<file path="config.mk">
export PLATFORM = ihp-sg13g2
export DESIGN_NAME = tx_arbiter_flat
export DESIGN_NICKNAME = d
export VERILOG_FILES = /design/src/rtl/uart_pkg.sv /design/src/rtl/tx_arbiter_if.sv /design/src/rtl/tx_arbiter_rr_pick.sv /design/src/rtl/tx_arbiter.sv /design/src/flat_wrapper.sv
export SDC_FILE = /design/constraint.sdc
export NUM_CORES = 1
export LEC_CHECK = 0
export BUFFER_PORTS_ARGS = -buffer_cell sg13g2_buf_2
export CAP_MARGIN = 20
export CORE_ASPECT_RATIO = 0.75
export CORE_UTILIZATION = 53
export DETAILED_ROUTE_END_ITERATION = 12
export PLACE_DENSITY = 0.81
export SYNTH_ARGS = -nofsm -noshare
export SYNTH_HDL_FRONTEND = slang
export SYNTH_SLANG_ARGS = --single-unit
</file>
<file path="constraint.sdc">
create_clock -name clk -period 1.5 [get_ports clk]
set_input_delay 0.225 -clock clk [delete_from_list [all_inputs] [get_ports clk]]
set_output_delay 0.225 -clock clk [all_outputs]
set_load 0.01 [all_outputs]
</file>
<file path="src/rtl/uart_pkg.sv">
// Shared definitions for the UART transmit-side arbitration logic.
// Holds the FSM state encoding and the default sizing parameters.
package uart_pkg;

  typedef enum logic [2:0] {
    IDLE      = 3'd0,
    ISSUE     = 3'd1,
    WAIT_BUSY = 3'd2,
    WAIT_DONE = 3'd3,
    CLEANUP   = 3'd4
  } arb_state_t;

  localparam int DEF_N            = 4;
  localparam int DEF_BUSY_TIMEOUT = 4;

endpackage

</file>
<file path="src/rtl/tx_arbiter_if.sv">
// Bundle of requester-side and Tx-side signals around the transmit arbiter.
// master = arbiter, slave = clients plus the Tx instance.
interface tx_arbiter_if import uart_pkg::*; #(
  parameter int N = DEF_N
) ();

  // Handshake: requester i holds req[i] (and req_data byte i while it may
  // still win) until it sees done[i]; done is a one-cycle pulse and err rides
  // on it when Tx never raised busy. req high after done is a fresh request.
  logic [N-1:0]   req;
  logic [8*N-1:0] req_data;
  logic           tx_busy;
  logic           tx_write_en;
  logic [7:0]     tx_data;
  logic [N-1:0]   grant;
  logic [N-1:0]   done;
  logic           err;
  logic           active;

  modport master (
    input  req, req_data, tx_busy,
    output tx_write_en, tx_data, grant, done, err, active
  );

  modport slave (
    output req, req_data, tx_busy,
    input  tx_write_en, tx_data, grant, done, err, active
  );

endinterface

</file>
<file path="src/rtl/tx_arbiter_rr_pick.sv">
// Combinational round-robin picker: first set req bit at or after ptr,
// wrapping modulo N. Returns the winner one-hot and as an index.
module rr_pick import uart_pkg::*; #(
  parameter int N  = DEF_N,
  parameter int PW = $clog2(N)
) (
  input  logic [N-1:0]  req,
  input  logic [PW-1:0] ptr,
  output logic [N-1:0]  winner,
  output logic [PW-1:0] idx
);

  logic        found;
  logic [PW:0] pos;

  always_comb begin
    found  = 1'b0;
    winner = '0;
    idx    = '0;
    pos    = '0;
    for (int i = 0; i < N; i++) begin
      // One spare bit so ptr + i cannot overflow before the explicit wrap.
      pos = {1'b0, ptr} + (PW+1)'(i);
      if (pos >= (PW+1)'(N)) pos = pos - (PW+1)'(N);
      if (!found && req[pos[PW-1:0]]) begin
        found                = 1'b1;
        winner[pos[PW-1:0]]  = 1'b1;
        idx                  = pos[PW-1:0];
      end
    end
  end

endmodule

</file>
<file path="src/rtl/tx_arbiter.sv">
// Round-robin sharing of one UART Tx between N byte requesters: grants,
// issues a single write_en, follows Tx busy and returns a per-owner done.
module tx_arbiter import uart_pkg::*; #(
  parameter int N            = DEF_N,
  parameter int BUSY_TIMEOUT = DEF_BUSY_TIMEOUT
) (
  input  logic          clk,
  input  logic          rst,
  tx_arbiter_if.master  bus,
  output arb_state_t    dbg_state
);

  localparam int PW      = $clog2(N);
  localparam int CW      = $clog2(BUSY_TIMEOUT + 1);
  // The counter is cleared in ISSUE, so matching BUSY_TIMEOUT-2 here puts
  // done/err exactly BUSY_TIMEOUT cycles after write_en (BUSY_TIMEOUT >= 2).
  localparam int TO_LAST = (BUSY_TIMEOUT > 2) ? BUSY_TIMEOUT - 2 : 0;
  localparam logic [PW-1:0] LAST_IDX = PW'(N - 1);

  arb_state_t    state, state_nxt;
  logic [PW-1:0] ptr, ptr_nxt;
  logic [PW-1:0] owner, owner_nxt;
  logic [CW-1:0] cnt, cnt_nxt;
  logic [N-1:0]  grant_q, grant_nxt;
  logic [7:0]    data_q, data_nxt;
  logic          we_q, we_nxt;
  logic [N-1:0]  done_q, done_nxt;
  logic          err_q, err_nxt;
  logic          active_q, active_nxt;

  logic [N-1:0]  pick_onehot;
  logic [PW-1:0] pick_idx;

  rr_pick #(.N(N), .PW(PW)) u_pick (
    .req    (bus.req),
    .ptr    (ptr),
    .winner (pick_onehot),
    .idx    (pick_idx)
  );

  always_comb begin
    state_nxt  = state;
    ptr_nxt    = ptr;
    owner_nxt  = owner;
    cnt_nxt    = cnt;
    grant_nxt  = grant_q;
    data_nxt   = data_q;
    we_nxt     = 1'b0;
    done_nxt   = '0;
    err_nxt    = 1'b0;
    active_nxt = active_q;

    unique case (state)
      IDLE: begin
        // A foreign transfer on Tx blocks arbitration entirely.
        if ((|bus.req) && !bus.tx_busy) begin
          grant_nxt  = pick_onehot;
          data_nxt   = bus.req_data[{pick_idx, 3'b000} +: 8];
          we_nxt     = 1'b1;
          active_nxt = 1'b1;
          owner_nxt  = pick_idx;
          state_nxt  = ISSUE;
        end
      end
      ISSUE: begin
        cnt_nxt   = '0;
        state_nxt = WAIT_BUSY;
      end
      WAIT_BUSY: begin
        if (bus.tx_busy) begin
          state_nxt = WAIT_DONE;
        end else if (cnt == CW'(TO_LAST)) begin
          done_nxt  = grant_q;
          err_nxt   = 1'b1;
          state_nxt = CLEANUP;
        end else begin
          cnt_nxt = cnt + CW'(1);
        end
      end
      WAIT_DONE: begin
        if (!bus.tx_busy) begin
          done_nxt  = grant_q;
          state_nxt = CLEANUP;
        end
      end
      CLEANUP: begin
        grant_nxt  = '0;
        active_nxt = 1'b0;
        ptr_nxt    = (owner == LAST_IDX) ? '0 : owner + PW'(1);
        state_nxt  = IDLE;
      end
      default: state_nxt = IDLE;
    endcase
  end

  always_ff @(posedge clk) begin
    if (!rst) begin
      state    <= IDLE;
      ptr      <= '0;
      owner    <= '0;
      cnt      <= '0;
      grant_q  <= '0;
      data_q   <= '0;
      we_q     <= 1'b0;
      done_q   <= '0;
      err_q    <= 1'b0;
      active_q <= 1'b0;
    end else begin
      state    <= state_nxt;
      ptr      <= ptr_nxt;
      owner    <= owner_nxt;
      cnt      <= cnt_nxt;
      grant_q  <= grant_nxt;
      data_q   <= data_nxt;
      we_q     <= we_nxt;
      done_q   <= done_nxt;
      err_q    <= err_nxt;
      active_q <= active_nxt;
    end
  end

  assign bus.tx_write_en = we_q;
  assign bus.tx_data     = data_q;
  assign bus.grant       = grant_q;
  assign bus.done        = done_q;
  assign bus.err         = err_q;
  assign bus.active      = active_q;
  assign dbg_state       = state;

endmodule

</file>
<file path="src/flat_wrapper.sv">
// flat-port wrapper written by rule: the top's interface ports become plain ports
module tx_arbiter_flat import uart_pkg::*;
#(
  parameter int N            = DEF_N,
  parameter int BUSY_TIMEOUT = DEF_BUSY_TIMEOUT
)
  (clk, rst, dbg_state, bus_req, bus_req_data, bus_tx_busy, bus_tx_write_en, bus_tx_data, bus_grant, bus_done, bus_err, bus_active);
  tx_arbiter_if #(.N(N)) bus_i ();
  input  logic clk;
  input  logic rst;
  output arb_state_t dbg_state;
  input wire logic [$bits(bus_i.req)-1:0] bus_req;
  input wire logic [$bits(bus_i.req_data)-1:0] bus_req_data;
  input wire logic [$bits(bus_i.tx_busy)-1:0] bus_tx_busy;
  output wire logic [$bits(bus_i.tx_write_en)-1:0] bus_tx_write_en;
  output wire logic [$bits(bus_i.tx_data)-1:0] bus_tx_data;
  output wire logic [$bits(bus_i.grant)-1:0] bus_grant;
  output wire logic [$bits(bus_i.done)-1:0] bus_done;
  output wire logic [$bits(bus_i.err)-1:0] bus_err;
  output wire logic [$bits(bus_i.active)-1:0] bus_active;
  assign bus_i.req = bus_req;
  assign bus_i.req_data = bus_req_data;
  assign bus_i.tx_busy = bus_tx_busy;
  assign bus_tx_write_en = bus_i.tx_write_en;
  assign bus_tx_data = bus_i.tx_data;
  assign bus_grant = bus_i.grant;
  assign bus_done = bus_i.done;
  assign bus_err = bus_i.err;
  assign bus_active = bus_i.active;
  tx_arbiter #(.N(N), .BUSY_TIMEOUT(BUSY_TIMEOUT)) u_core (.clk(clk), .rst(rst), .bus(bus_i), .dbg_state(dbg_state));
endmodule
</file>
### Yosys cells after proc, flatten, opt, wreduce, memory -nomap -nowiden

Index checks and enable logic that the tools add are counted.

| storage, ports and cells | value |
|---|---|
| flip-flop bits (word level) | 29 |
| input port bits | 39 |
| output and inout port bits | 22 |
| logic and storage cells | 120 |

| cells by class | value |
|---|---|
| add/sub/neg operators | 9 |
| $lt $le $gt $ge | 12 |
| equality and inequality tests | 11 |
| shift operators | 1 |
| mux-type cells | 50 |
| bitwise operators | 5 |
| reductions and logical operators | 22 |

Operator list:

| kind | number |
|---|---|
| $mux 4 | 8 |
| $shiftx 32x6->8 | 1 |
| $mux 2 | 9 |
| $mux 3 | 6 |
| $pmux 4 s2 | 2 |
| $mux 1 | 14 |
| $lt 2x3->1 const B | 4 |
| $or 4x4->4 | 3 |
| $pmux 3 s4 | 1 |
| $eq 3x2->1 const B | 3 |
| $ge 3x3->1 const B | 3 |
| $bmux 1 s2 | 4 |
| $demux 1 s2 | 4 |
| $ge 2x1->1 const B | 4 |
| $logic_and 1x1->1 | 8 |
| $sub 2x1->2 const B | 4 |
| $add 2x2->3 const B | 2 |
| $ne 2x2->1 const B | 3 |
| $pmux 3 s2 | 1 |
| $reduce_and 2->1 | 3 |
| $reduce_and 3->1 | 2 |
| $logic_not 1->1 | 4 |
| $reduce_bool 2->1 | 2 |
| $reduce_or 4->1 | 1 |
| other kinds (13) | 14 |

### Depth between registers and ports, before layout

| depth | value |
|---|---|
| depth after elaboration | 16 |
| mapped depth | 8 |
| gate-level depth less buffers | 5 |

### Modules after synthesis

A second synthesis with hierarchy kept.

| second synthesis, totals | value |
|---|---|
| cells, all modules | 178 |
| area, all modules | 3,071.7 µm² |

Modules (own cells, without submodules):

| module | times used | cells an instance | area each (µm²) | sequential area each (µm²) |
|---|---|---|---|---|
| tx_arbiter | 1 | 144 | 2,763.3 | 1,420.7 |
| rr_pick | 1 | 34 | 308.4 | 0.0 |

### Worst setup path before layout

Ideal clock, no wire load.

| timing path | value |
|---|---|
| path type | input to register |
| start point | in bus_req[3] |
| end point | reg u_core.data_q[0] (netlist: u_core.bus.tx_data[0]) |
| setup time | 0.120 ns |
| arrival time | 1.010 ns |
| data required time | 1.380 ns |
| path slack | 0.369 ns |
| stages | 8 |
| buffers on the path | 3 |
| path through | buf_8 or4_1 nand4_1 buf_4 or4_1 buf_8 a21o_1 nand3b_1 |

| between the ends | value |
|---|---|
| longest elaborated chain between the ends | 13 |
| elaborated cells between the ends (all ways) | 25 |
| classes of those cells | 1 x shift; 15 x mux; 9 x reduce/logical |

RTL lines:

| item | RTL line | text |
|---|---|---|
| start, declared | flat_wrapper.sv:12 | `input wire logic [$bits(bus_i.req)-1:0] bus_req;` |
| $bmux 1 s2 | tx_arbiter_rr_pick.sv:25 | `if (!found && req[pos[PW-1:0]]) begin` |
| $mux 1 (not written as such) | tx_arbiter_rr_pick.sv:25 |  |
| $mux 1 | tx_arbiter_rr_pick.sv:25 |  |
| $logic_not 1->1 | tx_arbiter_rr_pick.sv:25 |  |
| $logic_and 1x1->1 | tx_arbiter_rr_pick.sv:25 |  |
| $mux 1 | tx_arbiter_rr_pick.sv:25 |  |
| $logic_not 1->1 | tx_arbiter_rr_pick.sv:25 |  |
| $logic_and 1x1->1 | tx_arbiter_rr_pick.sv:25 |  |
| $mux 1 | tx_arbiter_rr_pick.sv:25 |  |
| $logic_not 1->1 | tx_arbiter_rr_pick.sv:25 |  |
| $logic_and 1x1->1 | tx_arbiter_rr_pick.sv:25 |  |
| $mux 2 | tx_arbiter_rr_pick.sv:25 |  |
| $shiftx 32x6->8 | tx_arbiter.sv:58 | `data_nxt = bus.req_data[{pick_idx, 3'b000} +: 8];` |
| end signal, assigned | tx_arbiter.sv:114 | `data_q <= data_nxt;` |
| end, declared | tx_arbiter.sv:25 | `logic [7:0] data_q, data_nxt;` |

Several ways; a longest one is shown, not always the timed one. The select of a mux whose other input is x is not followed.
A chain may end at the register's enable or synchronous reset.

### Worst setup path in the final report

| timing path | value |
|---|---|
| start point | reg u_core.ptr[0] |
| end point | reg u_core.data_q[6] (netlist: u_core.bus.tx_data[6]) |

| between the ends | value |
|---|---|
| longest elaborated chain between the ends | 15 |
| elaborated cells between the ends (all ways) | 37 |
| classes of those cells | 7 x add/sub; 4 x order compare; 1 x shift; 19 x mux; 6 x reduce/logical |

RTL lines:

| item | RTL line | text |
|---|---|---|
| start, declared | tx_arbiter.sv:21 | `logic [PW-1:0] ptr, ptr_nxt;` |
| start signal, assigned | tx_arbiter.sv:110 | `ptr <= ptr_nxt;` |
| branches (longest 13 deep; another with $add 2x1->3) | -- |  |
| $mux 2 (*) | tx_arbiter_rr_pick.sv:25 |  |
| $shiftx 32x6->8 (*) | tx_arbiter.sv:58 |  |

Every way passes the cells marked *. The select of a mux whose other input is x is not followed.

==> impl_metrics.yaml <==
timing:
  setup_violations: 0
  setup_repair_after_global_routing_missed_its_margin: "false"
  worst_slew_margin_relative_to_its_limit_pct: 90.3
  timing_max_transition_violations_final: 0
  fin_skew_ps: 4.99
  setup_total_negative_slack_ps: 0
  finalWorstPathRequiredPeriod_ps: 1350
  clock.fmax_ghz: 0.739
  fanout_violations: 0
  fin_crit_sh_pct: 90.3
  timing_worst_slew_pin_value_ps: 243
  final-hold-violation-count: 0
routing:
  route.detailed.wl_per_inst_um: 22.2
  postRouteWirelength_um: 7290
  detail_route.drc_violations: 0
  drt_iter0_markers: 115
  detailroute.via_count: 1838
  drt-pass1-iter-count: 4
  vias_per_cell: 5.59
  final_antenna_net_count: 0
placement:
  placedInstanceArea_um2: 4070
  place_congestion: 0.560
  post-dp-hpwl_um: 5880
  buffer_ports.inserted: 60
  dpl.cell_count: 317
die:
  dieArea_um2: 13400
  die_width_um: 128
  num_rows: 18
  io_pins: 61
  well_tap_count: 0
  floorplan.initialDensity_pct: 54.5
  coreArea_um2: 6300
  dieHeight_um: 105
finish:
  post-route-util_pct: 66.8
  area_growth_syn_to_layout_pct: 22.6
  nets: 367
  final_layout_size_suffix_gt1_share_pct: 23.7
  filler_cell_count: 326
  post-route-cell-area_um2: 4210
  diodes: 0
  fin_cells: 329
logic_synthesis:
  ys.flop_type: "sg13g2_dfrbpq_1"
  number_of_synthesized_register_bits: 29
  syn_avg_cell_area_um2: 15.6
  synth_seq_area_share_pct: 41.3
  synth_area_leader: "sg13g2_dfrbpq_1"
  synth-warning-count: 1
  post_synth_instance_area_um2: 3440
  proportion_of_netlist_area_held_by_the_largest_area_contributor_pct: 41.3
  synthCells: 220
  synth_area_leaders: "sg13g2_dfrbpq_1 41%, sg13g2_nand3_1 7.4%, sg13g2_o21ai_1 6.9%, sg13g2_a221oi_1 4.2%, sg13g2_buf_8 4.1%"
  ys_types: 35
clocking:
  clock_sinks: 29
  clock_latency_ps: 210
  cts-root-to-sink-buffers: 2
  cts.reportedPaths.clkPinSlew_ps: 40
  tritoncts_clock_tree: "done"
  cts_root_buffer: "sg13g2_buf_4"
  numCtsBuffers: 9
  postCtsSetupRepairBufs: 0
  htree_num_levels: 3
  post_cts_resize_count: 0
  cts_hold_buffers: 0
pwr:
  power_density_nw_per_um2: 414
  peakVddDrop_uv: 4380
  report.power.total_uw: 1750
  p_leak_uw: 0.151
critical_path:
  worst-setup-path-type: "register to register"
  worstPathArrival_ps: 1450
  r2r.worst_path.cells: 7
  timing.critical_path.to_type: "register"
  critPathLaunchType: "register"
  cp_data_required_time_ps: 1590
  worstPathMaxFanout: 8
global_route:
  globalRouteOverflowTotal: 0
  grt_first_pass_wirelength_um: 11600
  grt_util_all_layers_pct: 7.78
  vias_in_the_first_global_route: 1904
  grt_start_max_net_pins: 9
  grt_antenna_before_repair: 0
run_status:
  status: "finished clean"
job:
  maxCapViolCount: 0
worst_hold_path:
  hold_path_class: "input pin to register"
  worst_hold_path.num_cells: 3
final timing paths:
path                                              end  slack [ps]           startpoint
worst min register to register     u_core.bus.done[0]         290  u_core.bus.grant[0]
worst min-delay path              u_core.dbg_state[0]         230          bus_tx_busy
worst max register to register  u_core.bus.tx_data[6]         150        u_core.ptr[0]
worst max-delay path            u_core.bus.tx_data[6]         150        u_core.ptr[0]
cell type report:
cell class / count / area [µm²] / share of cell area (%)
Sequential cell: 29 / 1420 / 33.7
Inverter: 11 / 61.7 / 1.46
Clock buffer: 9 / 131 / 3.10
Tie cell: 29 / 210 / 5.00
Timing Repair Buffer: 85 / 742 / 17.6
Clock inverter: 3 / 16.3 / 0.388
Multi-Input combinational cell: 163 / 1630 / 38.7
power breakdown:
part	switching [µW]	total [µW]	internal, µW
registers	17.2	1110	1090
logic	124	219	95.1
clock network	190	415	225
logic make-up after synthesis:
logic type      synth area share, %
compound gates                 18.6
xor+xnor                       1.27
simple gates                   26.5
buf+inv                        11.0
other cells                   0.211
mux                            1.06
flops                          41.3
sequential cells by signal, indices dropped and copies added, names as in the netlist:
signal                  cells
u_core.cnt                  3
u_core.bus.active           1
u_core.owner                2
u_core.bus.err              1
u_core.bus.tx_data          8
u_core.bus.done             4
u_core.bus.tx_write_en      1
u_core.bus.grant            4
u_core.ptr                  2
u_core.dbg_state            3
through the flow:
| stage | hold WS (ps) | setup slack [ps] |
|---|---|---|
| floorplan | 265 | 369 |
| global placement | 277 | 163 |
| detailed placement | 279 | 110 |
| CTS | 226 | 135 |
| global route | 231 | 10.5 |
| finish | 234 | 146 |
synth_stat cells, drive strengths merged, types with 3 or more instances:
library cell and number:
dfrbpq 29, a21oi 14, o21ai 26, a22oi 3, nor2 19, nand2 9, nand2b 6, buf 16
nand3 28, nand3b 7, and2 9, a21o 7, nor3 5, nor4 3, inv 11, nor2b 5
a221oi 10
per-layer routing:
metal / vias up / track usage [%] / wire length (µm)
Metal5: - / 0 / 0
Metal4: 0 / 0 / 124
Metal3: 33 / 12.8 / 3490
Metal2: 812 / 19.1 / 3680
Metal1: 993 / - / -
placed cells by master (no fill, tap or decap), drive strengths merged, types with 2 or more instances in the layout:
cell type,Yosys,final
a21o,7,7
buf,16,94
dfrbpq,29,29
nor4,3,3
a22oi,3,3
a21oi,14,14
tiehi,1,29
nor3,5,5
xnor2,2,2
and2,9,9
nand2,9,9
nand3,28,28
mux2,2,2
or2,2,2
inv,11,14
nand2b,6,6
nor2,19,19
o21ai,26,26
nor2b,5,5
nand3b,7,7
or4,2,2
a221oi,10,10
worst max-delay path, cell delays in order, from the launching register on:
cell             delay, ps
sg13g2_dfrbpq_1        240
sg13g2_inv_1           110
sg13g2_a221oi_1        180
sg13g2_buf_1           200
sg13g2_buf_1           190
sg13g2_o21ai_1         110
sg13g2_a21o_1          140
sg13g2_nand3b_1         50
Power figures use the tool's default switching activity.
